Note: the PDK is modified. The flow below ran on ASAP7 with modified .lib files, in which the cells' delays, pin capacitances and power were randomly rescaled. The results are therefore not those of the original ASAP7. The other PDK files (.lef, .gds, wire RC) are unchanged.

## src/rtl/secuenciador_trabajos.sv

```systemverilog
// Job sequencer: queues hash jobs, resets and runs the core per job, scores the result.
// Latency fin->res_valid 1 cycle; job_ready = !full (low in reset); REPORT holds until res_ready.
module secuenciador_trabajos_fifo #(
  parameter int W     = 8,
  parameter int DEPTH = 4
) (
  input  logic         clk,
  input  logic         reset,
  input  logic         push,
  input  logic [W-1:0] din,
  input  logic         pop,
  output logic [W-1:0] dout,
  output logic         empty,
  output logic         full
);
  // Generic show-ahead FIFO: head is visible on dout whenever not empty.
  // Zero-cycle read latency; pushes while full and pops while empty are dropped.
  localparam int AW = $clog2(DEPTH);

  logic [W-1:0]  mem [DEPTH];
  logic [AW-1:0] wr_ptr;
  logic [AW-1:0] rd_ptr;
  logic [AW:0]   count;
  logic          do_push;
  logic          do_pop;

  assign full    = (count == (AW+1)'(DEPTH));
  assign empty   = (count == '0);
  assign do_push = push && !full;
  assign do_pop  = pop && !empty;
  assign dout    = mem[rd_ptr];

  always_ff @(posedge clk) begin
    if (do_push) mem[wr_ptr] <= din;
  end

  always_ff @(posedge clk) begin
    if (reset) begin
      wr_ptr <= '0;
      rd_ptr <= '0;
      count  <= '0;
    end else begin
      if (do_push) wr_ptr <= wr_ptr + 1'b1;
      if (do_pop)  rd_ptr <= rd_ptr + 1'b1;
      if (do_push && !do_pop)      count <= count + 1'b1;
      else if (!do_push && do_pop) count <= count - 1'b1;
    end
  end
endmodule

module secuenciador_trabajos #(
  parameter int NONCE_W  = 32,
  parameter int BOUNTY_W = 24,
  parameter int TARGET_W = 8,
  parameter int NUM_W    = 2,
  parameter int DEPTH    = 4,
  parameter int RST_CYC  = 4,
  parameter int TIMEOUT  = 4096,
  parameter int CNT_W    = 16
) (
  input  logic                clk,
  input  logic                reset,
  input  logic                job_valid,
  output logic                job_ready,
  input  logic [NUM_W-1:0]    job_num,
  input  logic [TARGET_W-1:0] job_target,
  input  logic [NONCE_W-1:0]  job_nonce_exp,
  output logic                dut_reset_L,
  output logic [NUM_W-1:0]    num_entradas,
  output logic [TARGET_W-1:0] target,
  input  logic                fin,
  input  logic [NONCE_W-1:0]  nonce_valido_out,
  input  logic [BOUNTY_W-1:0] bounty_out,
  output logic                res_valid,
  input  logic                res_ready,
  output logic                res_pass,
  output logic                res_timeout,
  output logic [NONCE_W-1:0]  res_nonce,
  output logic [BOUNTY_W-1:0] res_bounty,
  output logic [CNT_W-1:0]    pass_cnt,
  output logic [CNT_W-1:0]    fail_cnt,
  output logic                idle
);
  localparam int ENT_W   = NUM_W + TARGET_W + NONCE_W;
  localparam int TMR_MAX = (TIMEOUT > RST_CYC) ? TIMEOUT : RST_CYC;
  localparam int TMR_W   = $clog2(TMR_MAX) + 1;

  localparam logic [TMR_W-1:0] RST_LAST = TMR_W'(RST_CYC - 1);
  localparam logic [TMR_W-1:0] RUN_LAST = TMR_W'(TIMEOUT - 1);

  localparam logic [2:0] IDLE    = 3'd0;
  localparam logic [2:0] LOAD    = 3'd1;
  localparam logic [2:0] RST_DUT = 3'd2;
  localparam logic [2:0] RUN     = 3'd3;
  localparam logic [2:0] REPORT  = 3'd4;

  logic [2:0]         state;
  logic [TMR_W-1:0]   tmr;
  logic [NONCE_W-1:0] nonce_exp;
  logic [ENT_W-1:0]   fifo_head;
  logic               fifo_empty;
  logic               fifo_full;
  logic               fifo_push;
  logic               fifo_pop;

  assign job_ready = !fifo_full && !reset;
  assign fifo_push = job_valid && job_ready;
  assign fifo_pop  = (state == LOAD);

  secuenciador_trabajos_fifo #(
    .W     (ENT_W),
    .DEPTH (DEPTH)
  ) u_fifo (
    .clk   (clk),
    .reset (reset),
    .push  (fifo_push),
    .din   ({job_num, job_target, job_nonce_exp}),
    .pop   (fifo_pop),
    .dout  (fifo_head),
    .empty (fifo_empty),
    .full  (fifo_full)
  );

  // The core only sees reset released while a job is running or being reported.
  assign dut_reset_L = (state == RUN) || (state == REPORT);
  assign res_valid   = (state == REPORT);
  assign idle        = (state == IDLE) && fifo_empty;

  always_ff @(posedge clk) begin
    if (reset) begin
      state        <= IDLE;
      tmr          <= '0;
      num_entradas <= '0;
      target       <= '0;
      nonce_exp    <= '0;
      res_pass     <= 1'b0;
      res_timeout  <= 1'b0;
      res_nonce    <= '0;
      res_bounty   <= '0;
      pass_cnt     <= '0;
      fail_cnt     <= '0;
    end else begin
      case (state)
        IDLE: begin
          if (!fifo_empty) state <= LOAD;
        end
        LOAD: begin
          {num_entradas, target, nonce_exp} <= fifo_head;
          tmr   <= '0;
          state <= RST_DUT;
        end
        RST_DUT: begin
          if (tmr == RST_LAST) begin
            tmr   <= '0;
            state <= RUN;
          end else begin
            tmr <= tmr + 1'b1;
          end
        end
        RUN: begin
          // A fin on the last allowed cycle still counts as a normal completion.
          if (fin) begin
            res_nonce   <= nonce_valido_out;
            res_bounty  <= bounty_out;
            res_pass    <= (nonce_valido_out == nonce_exp);
            res_timeout <= 1'b0;
            state       <= REPORT;
          end else if (tmr == RUN_LAST) begin
            res_nonce   <= '0;
            res_bounty  <= '0;
            res_pass    <= 1'b0;
            res_timeout <= 1'b1;
            state       <= REPORT;
          end else begin
            tmr <= tmr + 1'b1;
          end
        end
        REPORT: begin
          if (res_ready) begin
            if (res_pass) begin
              if (pass_cnt != '1) pass_cnt <= pass_cnt + 1'b1;
            end else begin
              if (fail_cnt != '1) fail_cnt <= fail_cnt + 1'b1;
            end
            state <= fifo_empty ? IDLE : LOAD;
          end
        end
        default: state <= IDLE;
      endcase
    end
  end
endmodule
```

## config.mk

```make
export PLATFORM = asap7
export DESIGN_NAME = secuenciador_trabajos
export DESIGN_NICKNAME = d
export VERILOG_FILES = /design/src/rtl/secuenciador_trabajos.sv
export SDC_FILE = /design/constraint.sdc
export NUM_CORES = 1
export LEC_CHECK = 0
export ABC_AREA = 1
export ABC_CLOCK_PERIOD_IN_PS = 250
export BC_NLDM_LIB_FILES = /design/modified/asap7sc7p5t_AO_RVT_FF_nldm_211120.lib /design/modified/asap7sc7p5t_INVBUF_RVT_FF_nldm_220122.lib /design/modified/asap7sc7p5t_OA_RVT_FF_nldm_211120.lib /design/modified/asap7sc7p5t_SIMPLE_RVT_FF_nldm_211120.lib /design/modified/asap7sc7p5t_SEQ_RVT_FF_nldm_220123.lib
export BUFFER_PORTS_ARGS = -buffer_cell BUFx4_ASAP7_75t_R
export CORE_ASPECT_RATIO = 0.9
export CORE_MARGIN = 1.5
export CORE_UTILIZATION = 54
export CORNER = BC
export CTS_CLUSTER_DIAMETER = 15
export CTS_CLUSTER_SIZE = 30
export DETAILED_ROUTE_END_ITERATION = 8
export GPL_TIMING_DRIVEN = 0
export PLACE_DENSITY = 0.76
export SLEW_MARGIN = 20
export SYNTH_ARGS = -nofsm -noshare
export SYNTH_HDL_FRONTEND = slang
export SYNTH_SLANG_ARGS = --single-unit
```

## constraint.sdc

```tcl
# times in ps, capacitances in fF
create_clock -name clk -period 250 [get_ports clk]
set_input_delay 50 -clock clk [delete_from_list [all_inputs] [get_ports clk]]
set_output_delay 50 -clock clk [all_outputs]
set_load 1 [all_outputs]
```

## asap7_excerpts/config.mk

```make
# Excerpt of asap7/config.mk
# A value set with ?= is a default, which the design's own settings replace.
export DONT_USE_CELLS          = *x1p*_ASAP7* *xp*_ASAP7*
export DONT_USE_CELLS          += SDF* ICG*
export IO_PLACER_H             ?= M4
export IO_PLACER_V             ?= M5
export MIN_ROUTING_LAYER       ?= M2
export MIN_CLK_ROUTING_LAYER   ?= M4
export MAX_ROUTING_LAYER       ?= M7
```

## asap7_excerpts/tech.lef

```lef
# Excerpt of asap7/lef/asap7_tech_1x_201209.lef
LAYER M1
  TYPE ROUTING ;
  DIRECTION VERTICAL ;
  PITCH 0.036 ;
  WIDTH 0.018 ;
END M1
LAYER M2
  TYPE ROUTING ;
  DIRECTION HORIZONTAL ;
  WIDTH 0.018 ;
  PITCH 0.045 0.036 ;
END M2
LAYER M3
  TYPE ROUTING ;
  DIRECTION VERTICAL ;
  PITCH 0.036 ;
  WIDTH 0.018 ;
END M3
LAYER M4
  TYPE ROUTING ;
  DIRECTION HORIZONTAL ;
  PITCH 0.048 ;
  WIDTH 0.024 ;
END M4
LAYER M5
  TYPE ROUTING ;
  DIRECTION VERTICAL ;
  PITCH 0.048 ;
  WIDTH 0.024 ;
END M5
LAYER M6
  TYPE ROUTING ;
  DIRECTION HORIZONTAL ;
  PITCH 0.064 ;
  WIDTH 0.032 ;
END M6
LAYER M7
  TYPE ROUTING ;
  DIRECTION VERTICAL ;
  PITCH 0.064 ;
  WIDTH 0.032 ;
  TYPE ROUTING ;
  DIRECTION VERTICAL ;
END M7
# Excerpt of asap7/lef/asap7sc7p5t_28_R_1x_220121a.lef
SITE asap7sc7p5t
  CLASS CORE ;
  SIZE 0.054 BY 0.270 ;
END asap7sc7p5t
```

## asap7_excerpts/setRC.tcl

```tcl
# Excerpt of asap7/setRC.tcl
# kohm/um and fF/um, for estimates until the routed wires are extracted.
set_layer_rc -layer M2 -resistance 4.62311E-02 -capacitance 1.84542E-01
set_layer_rc -layer M3 -resistance 3.63251E-02 -capacitance 1.53955E-01
set_layer_rc -layer M4 -resistance 2.03083E-02 -capacitance 1.89434E-01
set_layer_rc -layer M5 -resistance 1.93005E-02 -capacitance 1.71593E-01
set_layer_rc -layer M6 -resistance 1.18619E-02 -capacitance 1.76146E-01
set_layer_rc -layer M7 -resistance 1.25311E-02 -capacitance 1.47030E-01
set_wire_rc -signal -resistance 3.23151E-02 -capacitance 1.73323E-01
set_wire_rc -clock -resistance 5.13971E-02 -capacitance 1.44549E-01
```

## asap7_excerpts/modified/cells.lib

```liberty
/* modified .lib: these are not the original PDK's values */
/* An excerpt, not the whole library; the values are the modified ones that the flow read. Cells:
   for some kinds of gate, the type with the most instances after synthesis (run 1). It also covers
   part of the worst setup path after layout (run 1). Delay tables are given for some arcs of that
   path, cut to the rows and columns near its slews and loads. Further tables are examples, with
   their first few index points only. All files have the units and conditions of the first. Other
   cells, attributes and tables are omitted. */
/* /design/modified/asap7sc7p5t_AO_RVT_FF_nldm_211120.lib (modified) */
library (asap7sc7p5t_AO_RVT_FF_nldm_211120) {
  delay_model : table_lookup;
  capacitive_load_unit (1,ff);
  leakage_power_unit : "1pW";
  time_unit : "1ps";
  voltage_unit : "1V";
  nom_voltage : 0.77;
  lu_table_template (delay_template_7x7_x1) {
    variable_1 : input_net_transition;
    variable_2 : total_output_net_capacitance;
  }
  power_lut_template (power_template_7x7_x1) {
    variable_1 : input_transition_time;
    variable_2 : total_output_net_capacitance;
  }
  cell (AO21x1_ASAP7_75t_R) {
    area : 0.08748;
    leakage_power () {
      value : 56.5904;
    }
    pin (Y) {
      direction : output;
      function : "(A1 * A2) + (B)";
      max_capacitance : 46.08;
      timing () {
        related_pin : "A1";
        timing_sense : positive_unate;
        timing_type : combinational;
        cell_rise (delay_template_7x7_x1) {
          index_1 ("5, 10, 20");
          index_2 ("0.72, 1.44");
          values ( \
            "13.6591, 16.1789", \
            "14.6317, 17.1556", \
            "16.242, 18.8121" \
          );
        }
      }
      internal_power () {
        related_pin : "B";
        when : "(!A1 * !A2)";
        rise_power (power_template_7x7_x1) {
          index_1 ("5, 10, 20");
          index_2 ("0.72, 1.44, 2.88");
          values ( \
            "0.143247, 0.149986, 0.155831", \
            "0.136369, 0.141915, 0.147964", \
            "0.132342, 0.137369, 0.143757" \
          );
        }
      }
    }
    pin (A1) {
      direction : input;
      capacitance : 0.427806;
    }
    pin (A2) {
      direction : input;
      capacitance : 0.437579;
    }
    pin (B) {
      direction : input;
      capacitance : 0.437779;
    }
  }
}
/* /design/modified/asap7sc7p5t_INVBUF_RVT_FF_nldm_220122.lib (modified) */
library (asap7sc7p5t_INVBUF_RVT_FF_nldm_211120) {
  lu_table_template (delay_template_7x7_x1) {
    variable_1 : input_net_transition;
    variable_2 : total_output_net_capacitance;
  }
  cell (BUFx2_ASAP7_75t_R) {
    area : 0.0729;
    leakage_power () {
      value : 63.4944;
    }
    pin (Y) {
      direction : output;
      function : "A";
      max_capacitance : 92.16;
      timing () {
        related_pin : "A";
        timing_sense : positive_unate;
        timing_type : combinational;
        cell_fall (delay_template_7x7_x1) {
          index_1 ("5, 10");
          index_2 ("1.44, 2.88, 5.76");
          values ( \
            "13.5291, 15.7616, 19.6152", \
            "15.1833, 17.4176, 21.2416" \
          );
        }
      }
    }
    pin (A) {
      direction : input;
      capacitance : 0.421241;
    }
  }
  cell (INVx1_ASAP7_75t_R) {
    area : 0.04374;
    leakage_power () {
      value : 11.4157;
    }
    pin (Y) {
      direction : output;
      function : "!A";
      max_capacitance : 46.08;
      timing () {
        related_pin : "A";
        timing_sense : negative_unate;
        timing_type : combinational;
        cell_rise (delay_template_7x7_x1) {
          index_1 ("5, 10, 20");
          index_2 ("0.72, 1.44, 2.88");
          values ( \
            "4.01549, 5.54232, 8.53211", \
            "5.15819, 6.84248, 9.8188", \
            "6.77535, 9.01259, 12.538" \
          );
        }
      }
    }
    pin (A) {
      direction : input;
      capacitance : 0.594833;
    }
  }
}
/* /design/modified/asap7sc7p5t_OA_RVT_FF_nldm_211120.lib (modified) */
library (asap7sc7p5t_OA_RVT_FF_nldm_211120) {
  lu_table_template (delay_template_7x7_x1) {
    variable_1 : input_net_transition;
    variable_2 : total_output_net_capacitance;
  }
  cell (OAI21x1_ASAP7_75t_R) {
    area : 0.11664;
    leakage_power () {
      value : 65.018;
    }
    pin (Y) {
      direction : output;
      function : "(!A1 * !A2) + (!B)";
      max_capacitance : 46.08;
      timing () {
        related_pin : "A1";
        timing_sense : negative_unate;
        timing_type : combinational;
        cell_rise (delay_template_7x7_x1) {
          index_1 ("5, 10");
          index_2 ("0.72, 1.44, 2.88");
          values ( \
            "7.6241, 9.54004, 13.247", \
            "9.12952, 11.0154, 14.7337" \
          );
        }
      }
    }
    pin (A1) {
      direction : input;
      capacitance : 0.830271;
    }
    pin (A2) {
      direction : input;
      capacitance : 0.722876;
    }
    pin (B) {
      direction : input;
      capacitance : 0.923856;
    }
  }
}
/* /design/modified/asap7sc7p5t_SIMPLE_RVT_FF_nldm_211120.lib (modified) */
library (asap7sc7p5t_SIMPLE_RVT_FF_nldm_250407) {
  lu_table_template (delay_template_7x7) {
    variable_1 : input_net_transition;
    variable_2 : total_output_net_capacitance;
  }
  power_lut_template (power_template_7x7) {
    variable_1 : input_transition_time;
    variable_2 : total_output_net_capacitance;
  }
  cell (AND3x1_ASAP7_75t_R) {
    area : 0.08748;
    cell_leakage_power : 31.5963;
    leakage_power () {
      value : 31.5963;
    }
    pin (Y) {
      direction : output;
      function : "(A * B * C)";
      max_capacitance : 46.08;
      timing () {
        related_pin : "A";
        timing_sense : positive_unate;
        timing_type : combinational;
        cell_fall (delay_template_7x7) {
          index_1 ("10, 20");
          index_2 ("0.72, 1.44");
          values ( \
            "13.5292, 15.7134", \
            "16.2754, 18.5392" \
          );
        }
      }
    }
    pin (A) {
      direction : input;
      capacitance : 0.444259;
    }
    pin (B) {
      direction : input;
      capacitance : 0.416464;
    }
    pin (C) {
      direction : input;
      capacitance : 0.438884;
    }
  }
  cell (NAND2x1_ASAP7_75t_R) {
    area : 0.08748;
    cell_leakage_power : 35.7812;
    leakage_power () {
      value : 35.7812;
    }
    pin (Y) {
      direction : output;
      function : "(!A) + (!B)";
      max_capacitance : 46.08;
    }
    pin (A) {
      direction : input;
      capacitance : 0.776866;
    }
    pin (B) {
      direction : input;
      capacitance : 0.777996;
    }
  }
  cell (NAND2x2_ASAP7_75t_R) {
    area : 0.1458;
    pin (Y) {
      direction : output;
      function : "(!A) + (!B)";
      max_capacitance : 92.16;
      timing () {
        related_pin : "A";
        timing_sense : negative_unate;
        timing_type : combinational;
        cell_rise (delay_template_7x7) {
          index_1 ("20, 40");
          index_2 ("2.88, 5.76");
          values ( \
            "14.5084, 18.5792", \
            "19.3072, 24.6157" \
          );
        }
      }
    }
    pin (A) {
      direction : input;
      capacitance : 1.51134;
    }
    pin (B) {
      direction : input;
      capacitance : 1.59967;
    }
  }
  cell (NOR2x1_ASAP7_75t_R) {
    area : 0.08748;
    cell_leakage_power : 27.065;
    leakage_power () {
      value : 27.065;
    }
    pin (Y) {
      direction : output;
      function : "(!A * !B)";
      max_capacitance : 46.08;
      timing () {
        related_pin : "B";
        timing_sense : negative_unate;
        timing_type : combinational;
        cell_fall (delay_template_7x7) {
          index_1 ("10, 20");
          index_2 ("1.44, 2.88");
          values ( \
            "8.25581, 11.4471", \
            "10.3981, 14.2054" \
          );
        }
      }
      internal_power () {
        related_pin : "B";
        rise_power (power_template_7x7) {
          index_1 ("5, 10, 20");
          index_2 ("0.72, 1.44");
          values ( \
            "0.565294, 0.578358", \
            "0.550769, 0.561603", \
            "0.548202, 0.553699" \
          );
        }
      }
    }
    pin (A) {
      direction : input;
      capacitance : 0.697242;
    }
    pin (B) {
      direction : input;
      capacitance : 0.706682;
    }
  }
  cell (OR3x1_ASAP7_75t_R) {
    area : 0.08748;
    cell_leakage_power : 42.956;
    leakage_power () {
      value : 42.956;
    }
    pin (Y) {
      direction : output;
      function : "(A) + (B) + (C)";
      max_capacitance : 46.08;
      timing () {
        related_pin : "A";
        timing_sense : positive_unate;
        timing_type : combinational;
        cell_rise (delay_template_7x7) {
          index_1 ("5, 10");
          index_2 ("0.72, 1.44, 2.88");
          values ( \
            "8.4877, 10.2562, 13.5709", \
            "9.68337, 11.4541, 14.7752" \
          );
        }
      }
    }
    pin (A) {
      direction : input;
      capacitance : 0.549104;
    }
    pin (B) {
      direction : input;
      capacitance : 0.515077;
    }
    pin (C) {
      direction : input;
      capacitance : 0.542865;
    }
  }
  cell (XOR2x2_ASAP7_75t_R) {
    area : 0.16038;
    cell_leakage_power : 100.941;
    leakage_power () {
      value : 100.941;
    }
    pin (Y) {
      direction : output;
      function : "(A * !B) + (!A * B)";
      max_capacitance : 92.16;
      timing () {
        related_pin : "A";
        timing_sense : non_unate;
        timing_type : combinational;
        cell_rise (delay_template_7x7) {
          index_1 ("5, 10, 20");
          index_2 ("1.44, 2.88, 5.76");
          values ( \
            "32.1551, 35.7538, 41.8799", \
            "34.1977, 37.8021, 43.927", \
            "37.7499, 41.3574, 47.4861" \
          );
        }
      }
    }
    pin (A) {
      direction : input;
      capacitance : 0.836494;
    }
    pin (B) {
      direction : input;
      capacitance : 0.908662;
    }
  }
}
/* /design/modified/asap7sc7p5t_SEQ_RVT_FF_nldm_220123.lib (modified) */
library (asap7sc7p5t_SEQ_RVT_FF_nldm_220123) {
  lu_table_template (delay_template_7x7) {
    variable_1 : input_net_transition;
    variable_2 : total_output_net_capacitance;
  }
  power_lut_template (passive_power_template_7x1) {
    variable_1 : input_transition_time;
  }
  cell (DFFHQNx1_ASAP7_75t_R) {
    area : 0.2916;
    leakage_power () {
      value : 70.8281;
    }
    pin (QN) {
      direction : output;
      function : "IQN";
      max_capacitance : 46.08;
      timing () {
        related_pin : "CLK";
        timing_sense : non_unate;
        timing_type : rising_edge;
        cell_fall (delay_template_7x7) {
          index_1 ("10, 20");
          index_2 ("2.88, 5.76, 11.52");
          values ( \
            "38.7855, 46.7586, 60.0452", \
            "41.2244, 49.2001, 62.514" \
          );
        }
      }
    }
    pin (CLK) {
      direction : input;
      capacitance : 0.52201;
      internal_power () {
        when : "(!D * !QN)";
        fall_power (passive_power_template_7x1) {
          index_1 ("5, 10, 20");
          values ( \
            "0.452562, 0.448909, 0.445657" \
          );
        }
      }
    }
    pin (D) {
      direction : input;
      capacitance : 0.62135;
    }
    ff (IQN,IQNN) {
      clocked_on : "CLK";
      next_state : "!D";
    }
  }
}
```

# results with the modified .lib
# Word-level counts from Yosys, hierarchy flattened
# Memory sizes are Yosys's and may differ from the RTL's. A register that Yosys moved wholly into a read port is not among the register bits.
# Index checks and enable logic that the tools add are counted.
[classes] mux=23 addsub=7 n_bitwise=1 reduce_logical=23 n_eq_ne=16
[op_table] op="32-bit 2-to-1 mux" n=2
[op_table] op="24-bit 2-to-1 mux" n=2
[op_table] op="13-bit 2-to-1 mux" n=3
[op_table] op="13-bit case mux with 3 select lines" n=1
[op_table] op="16-bit by 1-bit adder with 16-bit output, second input constant" n=2
[op_table] op="32-bit equality test" n=1
[op_table] op="16-bit != test, second input constant" n=2
[op_table] op="3-bit 2-to-1 mux" n=7
[op_table] op="3-bit case mux with 5 select lines" n=1
[op_table] op="13-bit by 1-bit adder with 13-bit output, second input constant" n=1
[op_table] op="13-bit by 12-bit equality test with 1-bit output, second input constant" n=1
[op_table] op="13-bit by 2-bit equality test with 1-bit output, second input constant" n=1
[op_table] op="4-bit AND reduction" n=3
[op_table] op="2-bit != test, second input constant" n=4
[op_table] op="1-bit logical AND" n=7
[op_table] op="1-bit 2-to-1 mux" n=7
[op_table] op="3-bit by 2-bit equality test with 1-bit output, second input constant" n=2
[op_table] op="3-bit equality test, second input constant" n=2
[op_table] op="3-bit logical NOT" n=2
[op_table] op="1-bit logical NOT" n=5
[op_table] op="2-bit by 1-bit adder with 2-bit output, second input constant" n=2
[op_table] op="2-bit nonzero test" n=2
[op_table] op="3-bit by 1-bit adder with 3-bit output, second input constant" n=1
[op_table] op="3-bit by 1-bit equality test with 1-bit output, second input constant" n=1
[op_table] op="other kinds (8)" n=8
[totals] output_inout_bits=104 ff_bits=113 mem_bits_rw=168 input_bits=103 elab_cells=82 mem_count=1
[memory_table] memory="u_fifo.mem" words=4 word_bits=42 rd=1 rd_ports_with_merged_regs=1 wr=1 line="20" rtl="logic [W-1:0] mem [DEPTH];"

# Depth between registers and ports, before layout
# Gate-level depths: netlist (run 1).
[logic_depth] ltp_word=9 ltp_mapped=12 depth_no_buf=10

# By module
# From an unflattened synthesis (run 1), not the netlist that was laid out.
[unflattened] cells_unflattened=2027 hier_area_um2=250.266
[modules_own_cells] module="secuenciador_trabajos" cells_per_inst=1104 seq_area_each_um2=43.157 n_inst=1 area_per_inst_um2=129.004
[modules_own_cells] module="secuenciador_trabajos_fifo" cells_per_inst=923 seq_area_each_um2=51.613 n_inst=1 area_per_inst_um2=121.262

# Worst setup path before layout (run 1)
# No wires, ideal clock.
[synth_path] path_kind="input-to-reg" startpoint="input port reset" endpoint="memory u_fifo.mem[0][23] (netlist bit)" arrival_time_ps=173.7 path_stages=11 t_required_ps=236.6 path_buffers=4 setup_time_ps=13.4 slack_ps=62.9 path_cell_list="BUFx4f INVx2 OA21x2 BUFx6f NAND2x2 INVx3 AND3x4 BUFx12f BUFx12f NAND2x1 OAI21x1"
[synth_via] elab_chain_cells=6
[synth_rtl] element="from (decl)" line="62" rtl="input logic reset,"
[synth_rtl] element="1-bit logical NOT" line="106" rtl="assign job_ready = !fifo_full && !reset;"
[synth_rtl] element="1-bit logical AND" line="106"
[synth_rtl] element="net job_ready" line="64" rtl="output logic job_ready,"
[synth_rtl] element="1-bit logical AND" line="107" rtl="assign fifo_push = job_valid && job_ready;"
[synth_rtl] element="1-bit logical AND" line="29" rtl="assign do_push = push && !full;"
[synth_rtl] element="1-bit 2-to-1 mux" line="34" rtl="if (do_push) mem[wr_ptr] <= din;"
[synth_rtl] element="1-bit 2-to-1 mux (implied by the code)" line="34"
[synth_rtl] element="to (decl)" line="20"
# The timed path passes the listed nets, and every way through them passes these cells.

# Final worst setup path (run 1)
[layout_path] startpoint="register u_fifo.count[0]" endpoint="output port idle"
[layout_via] elab_chain_cells=2
[layout_rtl] element="from (decl)" line="23" rtl="logic [AW:0] count;"
[layout_rtl] element="from (signal assigned)" line="45" rtl="if (do_push && !do_pop) count <= count + 1'b1;"
[layout_rtl] element="from (signal assigned)" line="46" rtl="else if (!do_push && do_pop) count <= count - 1'b1;"
[layout_rtl] element="3-bit logical NOT" line="28" rtl="assign empty = (count == '0);"
[layout_rtl] element="1-bit logical AND" line="127" rtl="assign idle = (state == IDLE) && fifo_empty;"
[layout_rtl] element="to (decl)" line="82" rtl="output logic idle"
# Every way passes these cells.

# Use of the excerpt's cells after synthesis (run 1)
[synth_cells_by_type] cell_type="DFFHQNx1" n=323 total_area_um2=94.187
[synth_cells_by_type] cell_type="NOR2x1" n=321 total_area_um2=28.081
[synth_cells_by_type] cell_type="AO21x1" n=239 total_area_um2=20.908
[synth_cells_by_type] cell_type="OAI21x1" n=176 total_area_um2=20.529
[synth_cells_by_type] cell_type="NAND2x1" n=174 total_area_um2=15.222
[synth_cells_by_type] cell_type="INVx1" n=172 total_area_um2=7.523
[synth_cells_by_type] cell_type="AND3x1" n=104 total_area_um2=9.098
[synth_cells_by_type] cell_type="BUFx2" n=74 total_area_um2=5.395
[synth_cells_by_type] cell_type="XOR2x2" n=7 total_area_um2=1.123
[synth_cells_by_type] cell_type="OR3x1" n=5 total_area_um2=0.437
[synth_cells_by_type] cell_type="NAND2x2" n=4 total_area_um2=0.583
[synth_cells_by_type] cell_type="types not in the excerpt (22)" n=267 total_area_um2=31.376
[synth_cells_by_type] cell_type="all cells" n=1866 total_area_um2=234.461

# Worst setup path after layout (run 1), arc by arc
# Extracted parasitics: loads include the wires, and delays are computed at the effective capacitance, not at the whole load.
[layout_path_start] path_kind="reg-to-output" launch_clock_arrival_ps=62.2
[layout_path_arcs] cell_type="DFFHQNx1" arc="CLK -> QN" edge_in_out="rise -> fall" input_wire_delay_ps=0.0 input_transition_ps=17.7 fanout=4 output_load_fF=4.25 cell_delay_ps=44.3
[layout_path_arcs] cell_type="NAND2x2" arc="A -> Y" edge_in_out="fall -> rise" input_wire_delay_ps=0.3 input_transition_ps=29.4 fanout=4 output_load_fF=3.17 cell_delay_ps=17.2
[layout_path_arcs] cell_type="NOR2x1" arc="B -> Y" edge_in_out="rise -> fall" input_wire_delay_ps=0.2 input_transition_ps=19.0 fanout=3 output_load_fF=2.26 cell_delay_ps=12.2
[layout_path_arcs] cell_type="AND3x1" arc="A -> Y" edge_in_out="fall -> fall" input_wire_delay_ps=0.3 input_transition_ps=14.9 fanout=1 output_load_fF=0.48 cell_delay_ps=14.1
[layout_path_arcs] cell_type="BUFx2" arc="A -> Y" edge_in_out="fall -> fall" input_wire_delay_ps=0.0 input_transition_ps=6.0 fanout=2 output_load_fF=1.23 cell_delay_ps=13.5
[layout_path_arcs] cell_type="BUFx4" arc="A -> Y" edge_in_out="fall -> fall" input_wire_delay_ps=0.1 input_transition_ps=6.5 fanout=1 output_load_fF=1.84 cell_delay_ps=18.6
[layout_capture] arrival_time_ps=183.4 t_required_ps=200.0 slack_ps=16.6

# results with the modified .lib
==> key figures, run 1 <==
Status
  • Run status: finished, final reports clean

Timing
  • Actual slew at the worst max-slew pin: ~45 ps
  • Final Setup Violations: 0
  • Final min period: 233 ps
  • RSZ-0062 raised after global routing: no
  • Fin crit share: between 90% and 100%
  • Setup TNS: 0 ps
  • Endpoints failing hold: 0
  • Max Slew Vio Count: 0
  • Worst slew margin: between 80 and 90%
  • Skew final: 7.02 ps
  • Max Clk Rate: ~4300 MHz

Synth
  • Post-synthesis register bit count: ~320
  • Syn Area/Cell: 0.126 um^2
  • Synth top area share: roughly 40%
  • Library cells used by synthesis: 33
  • Primary FF master, synth: DFFHQNx1
  • Syn nets: ~2000
  • Post-synth design cell area: around 230 um^2
  • Register area share after synthesis: between 40% and 50%
  • Ranking of synthesized cells by area: DFFHQNx1, NOR2x1, AO21x1
  • Largest area contributor in the netlist: DFFHQNx1
  • Cells after Synth: 1866
  • Ys Warns: 1
  • Synth async-reset ratio: 0%

Layout
  • Non-filler instance count after layout: between 2000 and 2500
  • Layout Nets: 2190
  • Area growth from synthesis to final layout: 12.7%
  • Final core occ: between 60% and 70%
  • Post-route cell area: around 260 um^2
  • Share of cells above drive strength 1: around a quarter
  • # diodes: 0

Clock tree
  • Clock Tree Root: BUFx8
  • Post-CTS Setup Inserts: 0
  • Clk sink count: about 320
  • Htree depth: 1
  • TritonCTS Buffers: 14
  • Skew-Pair Late Insertion Delay: ~64 ps
  • Clock buffer depth: 3
  • Clock slew at reported path FFs: approximately 20 ps
  • CTS resizes: 0
  • CTS tree: done
  • Hold buffer count at cts: 0

Global route
  • Largest net degree at the start of global routing: 31
  • First-pass GRT wire length: slightly below 8000 um
  • Vias in the first global route: approximately 15000
  • Total Routing Usage GR: slightly above 10%
  • Grt ovf: 0

Route
  • Via density: 7.14
  • Final WL: about 5000 um
  • Routed length on M3: between 2000 and 2500 um
  • Initial DRC count: between 200 and 300
  • WL per Instance: roughly 2.2 um
  • Vias: ~16000
  • DR pass1 iterations: 4
  • DRC: 0
  • M4 WL: ~420 um
  • DRT M2 WL: between 2000 and 2500 um
  • Routed Antenna Nets: 0

Setup path
  • CP required: 200 ps
  • Crit path arrival time: between 150 and 200 ps
  • Critical Path Start Type: flop
  • Largest fanout on the critical path: 4
  • Worst r2r src: u_fifo.count[0]
  • Setup crit end kind: output pin
  • Crit path from: u_fifo.count[0]
  • CP Class: reg -> out

Floorplanning
  • Die area: between 500 and 600 um^2
  • Row cnt: slightly above 70
  • Die Height: 22.8 um
  • Die Span X: 25.0 um
  • Core area: ~430 um^2
  • # IOs: 207
  • Starting Density: a little under three fifths

Job
  • Max cap viols: 0

Hold path
  • Hold_sp: job_target[5]
  • Hold Crit Class: in -> reg

Place
  • DP Area: 260 um^2
  • Post-DP HPWL: about 3900 um
  • Number of port buffers: just over 200
  • Placed Cells: 2215
  • GP Congestion: 0.550

Power
  • Peak VDD IR: between 10000 and 15000 uV
  • P_leak: about 0.10 uW
  • Cell area power density: 16000 nW/um^2
-- path summary, 6_finish.rpt --
check                                    endpoint  depth (start not counted)  slack (ps)
worst min-delay path            u_fifo.mem[1][37]                          3           3
worst min register to register  u_fifo.mem[2][19]                          1          29
worst max-delay path                         idle                          5          17
worst max register to register  u_fifo.mem[0][35]                         10          49
-- worst max-delay path, stage by stage (launching register included) --
cell and delay, ps:
DFFHQNx1 44, NAND2x2 17, NOR2x1 12, AND3x1 14
BUFx2 13, BUFx4 19
-- stage by stage --
step / power [uW] / setup WS (ps) / hold WS [ps]
2_1_floorplan: 3020 / 62.9 / 28.3
3_3_place_gp: 3300 / 40.5 / 29.0
3_5_place_dp: 3320 / 40.3 / 29.3
4_1_cts: 4260 / 15.0 / 3.02
5_1_grt: 4400 / 6.20 / 0.781
6_report: 4240 / 16.6 / 2.91
-- metal layers --
metal  share of wire, %  vias to the layer above  track usage (%)
M1                    -                     6370                -
M2                   41                     8646             25.7
M3                   47                      794             20.8
M4                  8.5                      130             1.83
M5                  3.6                        0             2.18
M6                    0                        0                0
M7                    0                        -                0
-- power breakdown --
part,leakage [uW],internal [uW],total (uW),switching [uW]
logic,0.0743,726,1370,640
registers,0.0234,1660,1910,248
clock network,0.00304,347,969,622
-- cell usage in the layout (no fill, tap or decap), types with 63 or more instances in the layout --
master,instances
AND3x1,104
AO21x1,239
BUFx2,74
BUFx3,63
BUFx4,206
DFFHQNx1,323
INVx1,172
NAND2x1,174
NOR2x1,321
OA21x2,64
OAI21x1,176
-- flip-flops by register name, indices dropped and copies added, names as in the netlist --
signal / cells
u_fifo.count: 3
tmr: 13
res_nonce: 32
u_fifo.wr_ptr: 2
state: 3
res_timeout: 1
res_pass: 1
u_fifo.mem: 168
num_entradas: 2
nonce_exp: 32
res_bounty: 24
target: 8
pass_cnt: 16
fail_cnt: 16
u_fifo.rd_ptr: 2
-- synthesized netlist by cell type, types with 2 or more instances --
cell type  count
OA21x2        64
NAND3x1       10
BUFx6f         5
AOI22x1        3
BUFx4f        19
NAND2x2        4
INVx2          4
OR4x1          2
INVx1        172
BUFx2         74
OR3x1          5
AO21x2        18
AOI21x1       26
NOR2x1       321
AND3x4         3
AOI211x1       4
NOR3x1        18
DFFHQNx1     323
AO21x1       239
BUFx12f        9
AND2x2         5
BUFx3         63
NOR2x2         5
NAND2x1      174
OAI21x1      176
AND3x1       104
XNOR2x2        4
XOR2x2         7
-- logic make-up (layout without fill, tap and decap cells) --
| kind of cell | after synthesis | in the layout | share of synthesized area (%) |
|---|---|---|---|
| and+or+nand+nor | 653 | 653 | 25.7 |
| DFF | 323 | 323 | 40.2 |
| buffers and inverters | 349 | 570 | 10.3 |
| AOI/OAI and AO/OA | 530 | 530 | 23.0 |
| xor gates and xnor gates | 11 | 11 | 0.752 |
-- final cells by class --
type                       instances  area (um^2)
buffer                           172         16.4
clock buffer                      14         4.05
clock inverter                     2        0.671
fill                            2304          162
inverter                         177         7.83
multi-input combinational       1194          116
sequential                       323         94.2
tap                              144         4.20
timing repair buffer             205         20.9
(Power assumes the default switching activity.)
==> run 2: changes to the inputs <==
Settings changed: RECOVER_POWER from default to 100.
# results with the modified .lib
==> run 2 against run 1 <==
  * Total power fell by 0.37%
  * Setup slack got worse by 3.0 ps
  * Clock skew rose by 0.13 ps
  * Non-clock buffer count did not move
  * First-iteration DRC count rose by 2.7%
  * Largest cell class unchanged
  * Largest power group unchanged
==> key figures, run 2 (synthesis gave the netlist of run 1 again) <==
Power
  • Psw: 1500 uW
  • Cell area power density: between 15000 and 20000 nW/um^2
  • Peak VDD IR: 13000 uV
  • Clock Power Share: between 20% and 30%
  • Switch share: between 30% and 40%
  • Flop pwr share: a little under half
  • Internal: between 2000 and 3000 uW
  • P_leak: approximately 0.1 uW
  • Comb pwr share: between 30 and 40%
  • Final Power: 4230 uW

Layout
  • Layout Nets: between 2000 and 2500
  • Share of cells above drive strength 1: 23.8%
  • Most frequent cells in the layout: NOR2x1, DFFHQNx1, AO21x1, BUFx4, NAND2x1
  • Reg with most FFs: u_fifo.mem
  • Most common cell after layout, fill and taps aside: NOR2x1
  • Largest register FFs: ~170
  • Final core occ: between 60 and 70%
  • Largest registers: u_fifo.mem: 168 flops, nonce_exp: 32 flops, res_nonce: 32 flops
  • Register area: 94.2 um^2
  • Area of the multi-input gates: 115 um^2
  • Area growth from synthesis to final layout: 11.7%
  • Fillers: about 2400
  • # diodes: 0

Hold path
  • Worst hold endpoint: u_fifo.mem[1][37]
  • Hold Crit Class: in -> reg
  • Hold_sp: job_target[5]
  • Hold path depth: 3

Setup path
  • Worst r2r src: u_fifo.count[0]
  • CP Class: reg -> out
  • Crit path arrival time: between 150 and 200 ps
  • Reg-to-Reg End: u_fifo.mem[0][35]
  • Setup crit end kind: output pin
  • Worst R2R Path Depth: 10
  • Largest fanout on the critical path: 4
  • CP required: around 200 ps
  • Reg2reg setup slack: ~16 ps
  • Critical Path Start Type: flop

Timing
  • Setup TNS: 0 ps
  • Endpoints failing hold: 0
  • Actual slew at the worst max-slew pin: between 40 and 50 ps
  • Worst slew margin: a little over four fifths
  • Hold Slack: 2.97 ps
  • Final min period: around 240 ps
  • Fin crit share: 94.6%
  • Skew final: 7.16 ps
  • RSZ-0062 raised after global routing: no
  • Final Setup Violations: 0
  • Max Clk Rate: about 4200 MHz
  • Max Slew Vio Count: 0

Status
  • Run status: finished, final reports clean

Clock tree
  • CTS resizes: 0
  • Skew-Pair Late Insertion Delay: about 66 ps
  • Hold buffer count at cts: 0
  • Htree depth: 1
  • Post-CTS Setup Inserts: 0
  • CTS tree: done
  • TritonCTS Buffers: 14
  • Clock Tree Root: BUFx8
  • Clock slew at reported path FFs: 20 ps
  • Clk sink count: 323
  • Clock buffer depth: 3

Route
  • Initial DRC count: 265
  • Via density: about 7
  • DR pass1 iterations: 4
  • Routed Antenna Nets: 0
  • Vias: 15900
  • DRC: 0
  • Final WL: a little under 5000 um
  • WL per Instance: around 2.2 um

Place
  • GP Congestion: about 0.55
  • Number of port buffers: just over 200
  • Post-DP HPWL: between 3000 and 4000 um

Global route
  • Vias in the first global route: about 15000
  • Grt ovf: 0
  • Largest net degree at the start of global routing: 31
  • Total Routing Usage GR: between 10 and 15%
  • First-pass GRT wire length: around 7700 um

Floorplanning
  • Die Height: around 23 um
  • Core area: approximately 430 um^2
  • # IOs: around 210
  • Row cnt: 72
  • Die area: between 500 and 600 um^2
  • Starting Density: a little under three fifths
  • Die Span X: around 25 um

Job
  • Max cap viols: 0
run 2: worst max path at each step:
stage	depth (start not counted)	from	end	slack, ps
global placement	11	reset	u_fifo.mem[3][37]	40
global route	5	u_fifo.count[0]	idle	3
finish	5	u_fifo.count[0]	idle	14
detailed placement	11	reset	u_fifo.mem[3][40]	40
CTS	5	u_fifo.count[0]	idle	15
floorplan	11	reset	u_fifo.mem[0][23]	63
run 2: metrics by stage:
step / setup slack, ps / std cells / instance area (um^2)
4_1_cts: 15.0 / 2231 / 264
5_1_grt: 3.50 / 2231 / 262
2_1_floorplan: 62.9 / 1866 / 234
3_3_place_gp: 40.5 / 2215 / 260
6_report: 13.6 / 2231 / 262
3_5_place_dp: 40.3 / 2215 / 260
run 2: power by group through the flow:
| stage | clock (uW) | sequential (uW) | combinational (uW) |
|---|---|---|---|
| after global routing | 1030 | 1930 | 1430 |
| after global placement | 0 | 1940 | 1350 |
| after CTS | 977 | 1910 | 1370 |
| final | 969 | 1900 | 1350 |
| after floorplan | 0 | 1910 | 1110 |
| after detailed placement | 0 | 1950 | 1370 |
run 2: final cells by class:
type / count / share of cell area [%]
tap: 144 / 1.60
inverter: 177 / 2.97
sequential: 323 / 36.0
timing repair buffer: 205 / 7.99
clock inverter: 2 / 0.256
multi-input combinational: 1194 / 44.0
clock buffer: 14 / 1.55
buffer: 172 / 5.72
run 2: worst max-delay path: stages (launching register included):
cell      delay, ps
DFFHQNx1         42
NAND2x1          21
NOR2x1           13
AND3x1           14
BUFx2            13
BUFx4            19
run 2: metal layers:
metal  wire length, um  global-route usage (%)  vias to the layer above  part of all wire [%]
M1                   -                       -                     6371                     -
M2                2060                    25.7                     8641                    41
M3                2310                    20.8                      796                    47
M4                 417                    1.83                      128                   8.4
M5                 178                    2.18                        0                   3.6
M6                   0                       0                        0                     0
M7                   0                       0                        -                     0
==> run 3: changes to the inputs <==
Settings changed: ABC_AREA 1 to default.
# results with the modified .lib
==> run 3 against run 2 <==
  * Wire length grew 1.3%
  * Clock skew shrank 1.3 ps
  * Clock power is essentially flat
  * Synthesized area shrank 3.1%
  * Worst hold slack gained 5.1 ps
  * Sequential share of layout area grew 0.74 points
  * Utilization grew 0.52 points
  * Synthesized cell count shrank 3.9%
  * Sequential power shrank 4%
  * Design area shrank 2.0%
  * Fmax shrank 3.5%
==> key figures, run 3 <==
Status
  • Run status: finished, final reports clean

Hold path
  • Hold Crit Class: in -> reg
  • Hold_sp: job_nonce_exp[28]

Synth
  • Synth async-reset ratio: 0%
  • Most instantiated cells after synthesis: DFFHQNx1, INVx1, BUFx2
  • Primary FF master, synth: DFFHQNx1
  • Syn Area/Cell: around 0.13 um^2
  • Ranking of synthesized cells by area: DFFHQNx1, BUFx2, NAND2x1
  • Count leader, synth: DFFHQNx1
  • Post-synth design cell area: 227 um^2
  • Synth top area share: 41.5%
  • Library cells used by synthesis: 37
  • Cells after Synth: ~1800
  • Largest area contributor in the netlist: DFFHQNx1
  • Register area share after synthesis: 41.5%
  • Post-synthesis register bit count: 323
  • Syn nets: 1896
  • Ys Warns: 1

Setup path
  • Crit path arrival time: 195 ps
  • Largest fanout on the critical path: 6
  • CP required: around 200 ps
  • Crit path from: u_fifo.count[0]
  • Setup crit end kind: output pin
  • Crit-path max cell delay: 46 ps
  • Critical Path Start Type: flop
  • Worst r2r src: u_fifo.count[0]
  • Crit-path cells: AND3x2 -> AND3x1 -> BUFx2 -> BUFx4
  • CP Class: reg -> out
  • Worst path slowest cell: DFFHQNx1

Timing
  • Final Setup Violations: 0
  • Max Clk Rate: about 4000 MHz
  • Final min period: about 250 ps
  • Max Slew Vio Count: 0
  • Worst slew margin: 83.0%
  • Endpoints failing hold: 0
  • Setup TNS: 0 ps
  • Skew final: 5.88 ps
  • Fin crit share: between 90 and 100%
  • Actual slew at the worst max-slew pin: ~54 ps
  • RSZ-0062 raised after global routing: no

Clock tree
  • Clock slew at reported path FFs: just under 20 ps
  • Hold buffer count at cts: 0
  • Skew-Pair Late Insertion Delay: 63 ps
  • Htree depth: 1
  • Clock buffer depth: 3
  • Clock Tree Root: BUFx8
  • CTS tree: done
  • Clk sink count: roughly 320
  • TritonCTS Buffers: 14

Power
  • Switch share: around a third
  • Comb pwr share: between 30 and 40%
  • Cell area power density: 17500 nW/um^2
  • Internal: 3000 uW
  • Psw: roughly 1500 uW
  • Peak VDD IR: 10800 uV
  • Flop pwr share: about two fifths
  • Final Power: 4490 uW
  • P_leak: 0.100 uW
  • Clock Power Share: 21.6%

Floorplanning
  • Die Span X: roughly 25 um
  • Die Height: roughly 22 um
  • Core area: roughly 410 um^2
  • Row cnt: approximately 70
  • Die area: about 550 um^2
  • # IOs: between 200 and 250
  • Starting Density: between 50 and 60%

Global route
  • Vias in the first global route: around 14000
  • Total Routing Usage GR: about a tenth
  • Grt ovf: 0
  • First-pass GRT wire length: ~7700 um
  • Largest net degree at the start of global routing: 31

Route
  • DRC: 0
  • Via density: around 7.4
  • Routed Antenna Nets: 0
  • Final WL: a little over 5000 um
  • WL per Instance: around 2.3 um
  • Initial DRC count: 317
  • DR pass1 iterations: 4
  • Vias: about 16000

Layout
  • # diodes: 0
  • Largest register FFs: approximately 170
  • Share of cells above drive strength 1: 40.8%
  • Reg with most FFs: u_fifo.mem
  • Layout Nets: 2120
  • Post-route cell area: about 260 um^2
  • Most common cell after layout, fill and taps aside: DFFHQNx1
  • Most frequent cells in the layout: DFFHQNx1, BUFx2, INVx1, BUFx4, NAND2x1
  • Area growth from synthesis to final layout: 13.0%
  • Largest registers: u_fifo.mem: 168 flops, nonce_exp: 32 flops, res_nonce: 32 flops
  • Final core occ: 62.0%

Place
  • Post-DP HPWL: between 3000 and 4000 um
  • DP Area: about 250 um^2
  • GP Congestion: 0.583
  • Number of port buffers: 206

Job
  • Max cap viols: 0
==> run 3: final timing paths <==
path / to / slack (ps) / cells past startpoint
max: idle / 5 / 4
min reg2reg: pass_cnt[6] / 34 / 1
min: u_fifo.mem[2][28] / 8 / 2
max reg2reg: u_fifo.mem[3][27] / 21 / 9
==> run 3: power by group through the flow <==
stage               Sequential [uW]  Clock (uW)  Combinational, uW
floorplan                      1840           0               1400
global placement               1870           0               1670
detailed placement             1870           0               1690
CTS                            1830         982               1690
global route                   1850        1030               1780
finish                         1830         971               1690
==> run 3: critical path, delay by kind of cell, from the launching register on <==
family	cells	cell delay, ps
AND/OR/NAND/NOR	2	54
buffers and inverters	2	32
flip-flops	1	46
==> run 3: timing repair <==
item / CTS / global route
resized for setup: 0 / 2
setup buffers: 0 / 2
setup endpoints to repair: 0 / 2
==> run 3: through the flow <==
| stage | std cells | hold slack [ps] | setup slack, ps |
|---|---|---|---|
| floorplan | 1793 | 32.7 | 51.5 |
| global placement | 2141 | 33.8 | 9.48 |
| detailed placement | 2141 | 34.0 | 9.30 |
| CTS | 2157 | 7.16 | 2.60 |
| global route | 2159 | 2.41 | 0.442 |
| finish | 2159 | 8.12 | 4.95 |
==> run 3: routing by layer <==
layer | track usage (%) | up-vias | routed length [um]
M1 | - | 6259 | -
M2 | 26.2 | 8631 | 2050
M3 | 21.1 | 886 | 2330
M4 | 2.24 | 129 | 464
M5 | 2.27 | 2 | 182
M6 | 0 | 0 | 0
M7 | 0 | - | 0
==> run 3: logic make-up after synthesis <==
| group | count (synthesis) | synth area share, % |
|---|---|---|
| simple gates | 494 | 20.4 |
| compound gates | 482 | 24.0 |
| buf+inv | 473 | 12.7 |
| flops | 323 | 41.5 |
| xor+xnor | 21 | 1.48 |
==> run 3: cell type report <==
type,count,area (um^2)
inverter,223,9.77
multi-input combinational,997,104
buffer,250,18.4
fill,2209,157
sequential,323,94.2
tap,142,4.14
timing repair buffer,208,21.2
clock inverter,1,0.321
clock buffer,15,4.37
